**config.mk**
```make
export PLATFORM = asap7
export DESIGN_NAME = ula_8bits
export DESIGN_NICKNAME = d
export VERILOG_FILES = /design/src/rtl/ula_8bits.sv
export SDC_FILE = /design/constraint.sdc
export NUM_CORES = 1
export LEC_CHECK = 0
export ABC_AREA = 1
export ABC_CLOCK_PERIOD_IN_PS = 501
export BUFFER_PORTS_ARGS = -buffer_cell BUFx2_ASAP7_75t_R
export CAP_MARGIN = 0
export CORE_MARGIN = 0.5
export CORE_UTILIZATION = 59
export CORNER = BC
export DETAILED_ROUTE_END_ITERATION = 8
export PLACE_DENSITY = 0.82
export SYNTH_ARGS = -nofsm -noshare
export SYNTH_HDL_FRONTEND = slang
export SYNTH_SLANG_ARGS = --single-unit
```
**constraint.sdc**
```tcl
# times in ps, capacitances in fF
create_clock -name clk -period 501 [get_ports clk]
set_clock_uncertainty 10 [all_clocks]
set_input_delay 75.15 -clock clk [delete_from_list [all_inputs] [get_ports clk]]
set_output_delay 75.15 -clock clk [all_outputs]
set_load 0.5 [all_outputs]
```
**src/rtl/ula_8bits.sv**
```systemverilog
// 8-bit ALU with the 74181 function set (active-high data and carry-in),
// with a combinational result path and a one-cycle registered copy.
module ula_8bits (
    input  logic       clk,
    input  logic       rst,
    input  logic [7:0] a,
    input  logic [7:0] b,
    input  logic [3:0] s,
    input  logic       m,
    input  logic       c_in,
    output logic [7:0] f,
    output logic       c_out,
    output logic       a_eq_b,
    output logic [7:0] f_q,
    output logic       c_out_q,
    output logic       a_eq_b_q
);

    // First adder operand for each arithmetic select.
    function automatic logic [7:0] arith_x(input logic [3:0] sel,
                                           input logic [7:0] op_a,
                                           input logic [7:0] op_b);
        logic [7:0] x;
        x = 8'h00;
        case (sel)
            4'd0, 4'd4, 4'd6, 4'd8, 4'd9,
            4'd12, 4'd15: x = op_a;
            4'd1, 4'd5, 4'd13: x = op_a | op_b;
            4'd2, 4'd10, 4'd14: x = op_a | ~op_b;
            4'd3:  x = 8'h00;
            4'd7:  x = op_a & ~op_b;
            4'd11: x = op_a & op_b;
            default: x = 8'h00;
        endcase
        return x;
    endfunction

    // Second adder operand for each arithmetic select.
    function automatic logic [7:0] arith_y(input logic [3:0] sel,
                                           input logic [7:0] op_a,
                                           input logic [7:0] op_b);
        logic [7:0] y;
        y = 8'h00;
        case (sel)
            4'd0, 4'd1, 4'd2: y = 8'h00;
            4'd3, 4'd7, 4'd11, 4'd15: y = 8'hFF;
            4'd4, 4'd5: y = op_a & ~op_b;
            4'd6: y = ~op_b;
            4'd8, 4'd10: y = op_a & op_b;
            4'd9: y = op_b;
            4'd12, 4'd13, 4'd14: y = op_a;
            default: y = 8'h00;
        endcase
        return y;
    endfunction

    // Selects whose result is "minus one" style report a borrow, not a carry.
    function automatic logic is_borrow_sel(input logic [3:0] sel);
        return (sel == 4'd3) || (sel == 4'd6) || (sel == 4'd7) ||
               (sel == 4'd11) || (sel == 4'd15);
    endfunction

    function automatic logic [7:0] logic_f(input logic [3:0] sel,
                                           input logic [7:0] op_a,
                                           input logic [7:0] op_b);
        logic [7:0] r;
        r = 8'h00;
        case (sel)
            4'd0:  r = ~op_a;
            4'd1:  r = ~(op_a | op_b);
            4'd2:  r = ~op_a & op_b;
            4'd3:  r = 8'h00;
            4'd4:  r = ~(op_a & op_b);
            4'd5:  r = ~op_b;
            4'd6:  r = op_a ^ op_b;
            4'd7:  r = op_a & ~op_b;
            4'd8:  r = ~op_a | op_b;
            4'd9:  r = ~(op_a ^ op_b);
            4'd10: r = op_b;
            4'd11: r = op_a & op_b;
            4'd12: r = 8'hFF;
            4'd13: r = op_a | ~op_b;
            4'd14: r = op_a | op_b;
            4'd15: r = op_a;
            default: r = 8'h00;
        endcase
        return r;
    endfunction

    logic [7:0] op_x;
    logic [7:0] op_y;
    logic [8:0] sum;

    always_comb begin
        op_x = arith_x(s, a, b);
        op_y = arith_y(s, a, b);
        sum  = {1'b0, op_x} + {1'b0, op_y} + {8'h00, c_in};
    end

    always_comb begin
        f     = 8'h00;
        c_out = 1'b0;
        if (m) begin
            f     = logic_f(s, a, b);
            c_out = 1'b0;
        end else begin
            f     = sum[7:0];
            c_out = is_borrow_sel(s) ? ~sum[8] : sum[8];
        end
        a_eq_b = (f == 8'hFF);
    end

    // Registered stage: loads every cycle, cleared asynchronously.
    always_ff @(posedge clk or posedge rst) begin
        if (rst) begin
            f_q      <= 8'h00;
            c_out_q  <= 1'b0;
            a_eq_b_q <= 1'b0;
        end else begin
            f_q      <= f;
            c_out_q  <= c_out;
            a_eq_b_q <= a_eq_b;
        end
    end

endmodule

```
### Yosys cells after proc, flatten, opt, wreduce, memory -nomap -nowiden

Cells that the tools add are included.

| cells by class | value |
|---|---|
| multipliers | 0 |
| equal/unequal tests | 16 |
| bitwise gates (word level) | 13 |
| reduce and logical (&&, ||, !) cells | 13 |
| shift operators | 0 |
| $add $sub $neg | 2 |
| muxes and demuxes | 6 |
| order comparisons | 0 |
| divide/modulo/power cells | 0 |

Operators by type and width:

| kind | count |
|---|---|
| $pmux W8 S16 | 1 |
| $pmux W8 S7 | 1 |
| $pmux W8 S6 | 1 |
| $not A8 Y8 | 5 |
| $eq A4 B4 Y1 const B | 8 |
| $and A8 B8 Y8 | 3 |
| $or A8 B8 Y8 | 3 |
| $eq A4 B3 Y1 const B | 4 |
| $reduce_or A3 Y1 | 4 |
| $add A8 B8 Y9 | 1 |
| $add A9 B1 Y9 | 1 |
| $eq A4 B2 Y1 const B | 2 |
| $eq A8 B8 Y1 const B | 1 |
| $mux W8 | 1 |
| $xor A8 B8 Y8 | 1 |
| $reduce_or A7 Y1 | 1 |
| $eq A4 B1 Y1 const B | 1 |
| $logic_not A4 Y1 | 1 |
| $logic_or A1 B1 Y1 | 4 |
| $reduce_or A2 Y1 | 2 |
| $reduce_or A4 Y1 | 1 |
| $mux W1 | 2 |
| $not A1 Y1 | 1 |

| storage, ports and cells | value |
|---|---|
| output and inout bits | 20 |
| logic and storage cells | 53 |
| memories kept | 0 |
| register bits | 10 |
| bits in read-only memories | 0 |
| input bits | 24 |
| bits in latches | 0 |
| bits in writable memories | 0 |

### Logic depth before layout (Yosys ltp)

Gate-level depths: netlist (run 1).

| depth | value |
|---|---|
| word-level depth | 8 |
| depth in mapped cells | 18 |
| mapped depth without buffers | 17 |

### Worst setup path before layout (run 1)

No wires, ideal clock.

| timing | value |
|---|---|
| path type | input to output |
| from | input s[0] |
| to | output a_eq_b |
| stages | 18 |
| data required time | 415.8 ps |
| arrival | 336.6 ps |
| path buffers | 1 |
| path slack | 79.3 ps |
| path through | BUFx6f INVx2 NOR2x2 NAND2x2 NAND2x1 NAND2x1 NAND3x1 INVx1 FAx1 FAx1 INVx1 NAND2x1 AOI21x1 NOR2x1 XOR2x2 NOR2x1 NAND2x1 NOR2x2 |

| on the way | value |
|---|---|
| word-level cells in the longest chain between the ends | 7 |
| elaborated cells between the ends (all ways) | 31 |
| those cells by class | add/sub: 2; eq/ne: 16; mux: 4; reduce/logical: 9 |

Ends and longest elaborated chain:

| what | RTL line | text |
|---|---|---|
| start: declaration | 8 | `input logic [3:0] s,` |
| $eq A4 B3 Y1, or another cell as far along | 25, 44, 68 |  |
| $reduce_or A7 Y1, or another cell as far along | 25 | `case (sel)` |
| $pmux W8 S6 / $pmux W8 S7 (equally long branches) | 25, 44 |  |
| $add A8 B8 Y9 | 97 | `sum = {1'b0, op_x} + {1'b0, op_y} + {8'h00, c_in};` |
| $add A9 B1 Y9 | 97 |  |
| $mux W8 * | 103 | `if (m) begin` |
| $eq A8 B8 Y1 * | 110 | `a_eq_b = (f == 8'hFF);` |
| end: declaration | 13 | `output logic a_eq_b,` |

Mark *: on every way between the ends. The rest lies on a longest branch, timed or not.

### Worst setup path after layout (run 1)

| timing | value |
|---|---|
| from | input s[3] |
| to | output a_eq_b |

The elaborated chain is that of the path after synthesis.

==> impl_results.md, run 1 <==
- Post-DRT Antenna Nets: 0
- Synth Instances: about 350
- Worst path most repeated cell: NAND2x1
- Die ar.: 79.64 um^2
- Switching share of power: 49.30%
- Clock transition at the registers of the reported paths: ~13 ps
- Max cap viols: 0
- Most frequent cells in the layout: INVx1 (59), NOR2x1 (59), NAND2x1 (57)
- Max VDD drop: 1.037 mV
- Power Density: 5028 nW/um^2
- Leak Pwr: between 20 and 25 nW
- Fin crit share: between 90 and 100%
- Synth cell types: 30
- Share of cells above drive strength 1: around 27%
- Part of the power in the clock network: slightly above 8%
- Ys Warns: 1
- Hold Buf Count CTS: 0
- Layout area overhead: 12.95%
- Fmax: around 2.1 GHz
- DR WL/cell: ~1.4 um
- P_sw: ~100 uW
- Worst Path Arrival: 386 ps
- Crit end category: output pin
- Final Max Slew Viols: 0
- Vias in the first global route: ~2600
- Io pins: 44
- Setup bufs post-CTS: 0
- Ys async rst share: 100.0%
- Reg power frac: between 10% and 20%
- WL final: 638 um
- Die Y: 8.924 um
- CP Buf/Inv Count: 5
- Mapped Area: between 30 and 40 um^2
- Dpl hpwl: roughly 590 um
- Post-synth top flop: DFFASRHQNx1
- TritonCTS Buffers: 3
- CP max stage cell: FAx1
- Endpoints failing hold: 0
- Slew of the pin with the lowest slew margin: 60.65 ps
- Mean post-synth cell area: 0.1062 um^2
- CTS tree: built
- RSZ-0062 raised after global routing: false
- Maximum fanout along the worst path: 5
- N_diodes: 0
- Initial core utilization: approximately three fifths
- Required @ worst endpoint: between 400 and 500 ps
- Startpoint types: input port
- First-pass GRT wire length: 1086 um
- Slew headroom: a little over 80%
- Slowest stage delay, CP: just over 30 ps
- Final setup vio count: 0
- Die W: a little under 9 um
- # resized after CTS: 0
- H-tree depth: 1
- Tot Pwr: ~210 uW
- CP Launch Point: s[3]
- DRT Pass-1 Iters: 2
- TNS Setup: 0 ps
- CTS Root Cell: BUFx2
- Count of input and output buffers: 43
- Drt drc: 0
- Via-per-instance ratio: 6.004
- Hold Path Class: input port to asynchronous set/reset pin
- CTS max path bufs: 2
- Core Region: ~60 um^2
- Fin worst setup slack: approximately 30 ps
- Critical path type: input port to output pin
- Num rows: 29
- Starting DRT DRC Count: 20
- Largest net degree at the start of global routing: 11
- Crit-path leading delay family: simple AND/OR/NAND/NOR gates
- CTS Sinks: 10
- Sequential area share after synthesis: 10.23%
- Min Tclk post-route: approximately 470 ps
- Total track usage: between 10% and 20%
- Global route total overflow: 0
- Post-place setup slack: about 31 ps
- Gate power share: between 70 and 80%
- Status: complete, no violations
- Synth Register Bits: 10
- Crit path cell chain: BUFx2, INVx4, NOR2x1, NAND2x2, NAND2x1, NAND2x1, NAND3x1, INVx1, FAx1, FAx1, INVx1, NAND2x1, AOI21x1, NOR2x1, XOR2x2, NOR2x1, NAND2x1, NOR2x2, BUFx2
- WHS: 47.14 ps
- Nets: between 400 and 500
- Routability cong.: around 0.53
- Total number of vias: about 2700
- Internal cell power: 106.6 uW
## cells by family after synthesis
kind of cell | count (synthesis) | synth area share [%]
compound gates | 71 | 22.16
fa+ha+maj | 3 | 1.456
xor+xnor | 9 | 3.896
simple gates | 180 | 51.28
other cells | 1 | 0.1181
buf+inv | 75 | 10.86
flops | 10 | 10.23
## synth_stat cells (3+ instances only)
cell type / n / share of area (%)
XNOR2x2: 3 / 1.3
NOR3x1: 10 / 4.3
OAI21x1: 25 / 7.9
DFFASRHQNx1: 10 / 10
OA21x2: 3 / 0.83
NAND2x1: 57 / 13
AOI22x1: 7 / 2.8
XOR2x2: 6 / 2.6
BUFx2: 8 / 1.6
NAND3x1: 12 / 5.2
AO21x1: 10 / 2.4
NAND2x2: 14 / 5.5
NOR2x2: 12 / 4.7
INVx2: 3 / 0.47
NOR2x1: 59 / 14
INVx1: 59 / 7.0
AND2x2: 10 / 2.4
AOI21x1: 24 / 7.6
## state kept, by name, indices dropped and copies added (netlist names)
name      flops
f_q           8
a_eq_b_q      1
c_out_q       1
## through the flow
stage | instances | cell area, um^2 | utilization [%]
final | 456 | 41.84 | 67.78
after CTS | 456 | 41.84 | 67.78
after detailed placement | 453 | 41.63 | 67.43
after global routing | 456 | 41.84 | 67.78
after global placement | 453 | 41.63 | 67.43
after floorplan | 358 | 37.44 | -
## worst paths after layout
path,endpoint,slack (ps),cells after the start
worst max-delay path,a_eq_b,30,19
min in group clk,f_q[6],67,3
max in group asynchronous,f_q[5],423,2
worst min-delay path,f_q[3],47,2
## per-layer routing
layer	wire, um	GRT usage [%]	part of all wire, %	vias to the layer above
M2	228	23.05	36	1446
M1	-	-	-	1161
M5	8	1.481	1.3	0
M3	353	24.81	55	115
M7	0	0	0	-
M6	0	0	0	0
M4	49	1.105	7.7	16
## layout make-up
type,instances,area [um^2]
clock buffers,3,0.2187
inverters,65,3.033
tie cells,10,0.4374
repair buffers,47,3.485
fillers,379,19.89
flip-flops and latches,10,3.791
well taps,58,1.691
multi-input cells,263,29.19
## power groups by stage
stage / combinational (mW) / clock, mW / sequential (mW)
after CTS: 0.156 / 0.0173 / 0.0384
after global placement: 0.154 / 0 / 0.0387
after detailed placement: 0.156 / 0 / 0.0390
after global routing: 0.163 / 0.0182 / 0.0386
after floorplan: 0.125 / 0 / 0.0386
final: 0.155 / 0.0172 / 0.0383
No activity file was read; power rests on OpenSTA's default activity.
==> run 2: changes to the inputs <==
Settings changed: GPL_TIMING_DRIVEN set to 0.
==> run 2 against run 1 <==
  * Final area increased by 0.21%
  * First-iteration DRC count increased by 10%
  * Routed wire length decreased by 2.5%
  * Total power increased by 4.5%
  * Non-clock buffer count decreased by 4
  * Combinational power about the same
  * Flip-flop and latch count unchanged
  * Critical endpoint unchanged
  * Worst hold slack got worse by 0.058 ps
  * Critical path type unchanged
  * Via count decreased by 0.37%
  * Clock power increased by 57%
  * Highest routed layer unchanged
  * Sequential share of layout area about the same
  * Clock-buffer cell count increased by 1
==> impl_results.md, run 2 (synthesized netlist as in run 1, its figures left out) <==
- Biggest register: f_q
- Startpoint types: input port
- Largest net degree at the start of global routing: 11 (unchanged)
- Vias in the first global route: 2525 (-2.3%)
- Starting DRT DRC Count: 22 (+10%)
- CTS tree: built
- M2 wire length: 224 um (-1.8%)
- # resized after CTS: 0 (unchanged)
- Required @ worst endpoint: 416 ps (about the same)
- RSZ-0062 raised after global routing: false
- Min Tclk post-route: 481.8 ps (+10.67 ps)
- First-pass GRT wire length: 1081 um (-0.46%)
- Endpoints failing hold: 0 (unchanged)
- CTS Root Cell: BUFx2
- Storage element area: 3.791 um^2 (unchanged)
- CP Launch Point: s[2]
- Hold Path Class: input port to asynchronous set/reset pin
- Design area: 41.93 um^2 (+0.21%)
- Initial core utilization: 60.01% (unchanged)
- Leak Pwr: 24.60 nW (+0.37%)
- Clock transition at the registers of the reported paths: 14 ps (about the same)
- DR WL/cell: 1.373 um (-1.9%)
- Fmax: 2.076 GHz (-2.2%)
- N_diodes: 0 (unchanged)
- Post-DRT Antenna Nets: 0 (unchanged)
- Global route total overflow: 0 (unchanged)
- Area post-placement: 41.54 um^2 (-0.21%)
- WHS: 47.09 ps (-0.05790 ps)
- Nets: 422 (-0.94%)
- Fin crit share: 96.17% (+2.1 points)
- DRT Pass-1 Iters: 2 (unchanged)
- Crit end category: output pin
- Layout filler cell count: 381 (+0.53%)
- Drt drc: 0 (unchanged)
- Die Y: 8.924 um (unchanged)
- TNS Setup: 0 ps (unchanged)
- Slew headroom: 81.67% (+0.63 points)
- Layout area overhead: 13.18%
- Die ar.: 79.64 um^2 (unchanged)
- Max VDD drop: 1.259 mV (+21%)
- CTS Sinks: 10 (unchanged)
- CTS max path bufs: 2 (unchanged)
- Maximum fanout along the worst path: 8 (+3)
- Power Density: 5245 nW/um^2 (+4.3%)
- Final setup vio count: 0 (unchanged)
- Total number of vias: 2728 (-0.37%)
- Hold Buf Count CTS: 0 (unchanged)
- Largest regs: f_q x8, a_eq_b_q x1, c_out_q x1
- TritonCTS Buffers: 3 (unchanged)
- Dpl hpwl: 567 um (-3.6%)
- Setup bufs post-CTS: 0 (unchanged)
- Routability cong.: 0.5317 (+0.85%)
- Multi-input logic area: 29.19 um^2 (unchanged)
- M4 WL post-DR: 48 um (-2.0%)
- Io pins: 44 (unchanged)
- Count of input and output buffers: 33 (-23%)
- Core Region: 61.73 um^2 (unchanged)
- Critical path type: input port to output pin
- Die W: 8.924 um (unchanged)
- Final Max Slew Viols: 0 (unchanged)
- Slew of the pin with the lowest slew margin: 58.65 ps (-2.001 ps)
- M3 routed WL: 342 um (-3.1%)
- Share of cells above drive strength 1: 26.84% (-0.55 points)
- WL final: 622 um (-2.5%)
- Num rows: 29 (unchanged)
- Worst Path Arrival: 397 ps (+11 ps)
- Status: complete, no violations
- H-tree depth: 1 (unchanged)
- Final Util: 67.93% (+0.14 points)
- Via-per-instance ratio: 6.022 (+0.29%)
- Total track usage: 10.54% (-0.095 points)
- Max FFs per register: 8 (unchanged)
- Max cap viols: 0 (unchanged)
- Most frequent cells in the layout: INVx1 (59), NOR2x1 (59), NAND2x1 (57)
-- run 2: worst max-delay path by stage --
stage               slack, ps  endpoint  depth (start not counted)
global placement           23    a_eq_b                         18
CTS                        18    a_eq_b                         18
finish                     19    a_eq_b                         18
global route                5    a_eq_b                         18
detailed placement         19    a_eq_b                         18
floorplan                  79    a_eq_b                         18
-- run 2: routing by layer --
layer | GRT usage, % | part of all wire (%)
M5 | 1.317 | 0.96
M6 | 0 | 0
M7 | 0 | 0
M4 | 1.263 | 7.7
M2 | 23.71 | 36
M3 | 23.83 | 55
-- run 2: cell type report --
| cell class | count | share of cell area [%] |
|---|---|---|
| Buffer | 10 | 2.364 |
| Clock buffer | 4 | 0.9388 |
| Inverter | 65 | 7.232 |
| Multi-Input combinational cell | 263 | 69.61 |
| Sequential cell | 10 | 9.040 |
| Tap cell | 58 | 4.033 |
| Tie cell | 10 | 1.043 |
| Timing Repair Buffer | 33 | 5.737 |
-- run 2: through the flow --
| stage | setup slack, ps | std cells | power, mW |
|---|---|---|---|
| global route | 4.881 | 453 | 0.2296 |
| finish | 19.21 | 453 | 0.2199 |
| floorplan | 79.26 | 358 | 0.1638 |
| detailed placement | 18.57 | 449 | 0.1944 |
| global placement | 22.70 | 449 | 0.1924 |
| CTS | 18.45 | 453 | 0.2209 |
-- run 2: critical path, cell delays in order --
cell and delay (ps):
BUFx2 19, INVx4 8, NAND2x2 25, NOR2x2 30
NAND3x1 19, NAND3x1 13, INVx1 17, FAx1 28
FAx1 31, INVx1 17, NAND2x1 15, AOI21x1 14
NOR2x1 10, XOR2x2 26, NOR2x1 9, NAND2x1 12
NOR2x2 9, BUFx2 14
-- run 2: report_power, final --
part / internal, mW / switching, mW
sequential: 0.0361 / 0.00218
combinational: 0.0627 / 0.0920
clock: 0.0169 / 0.0101
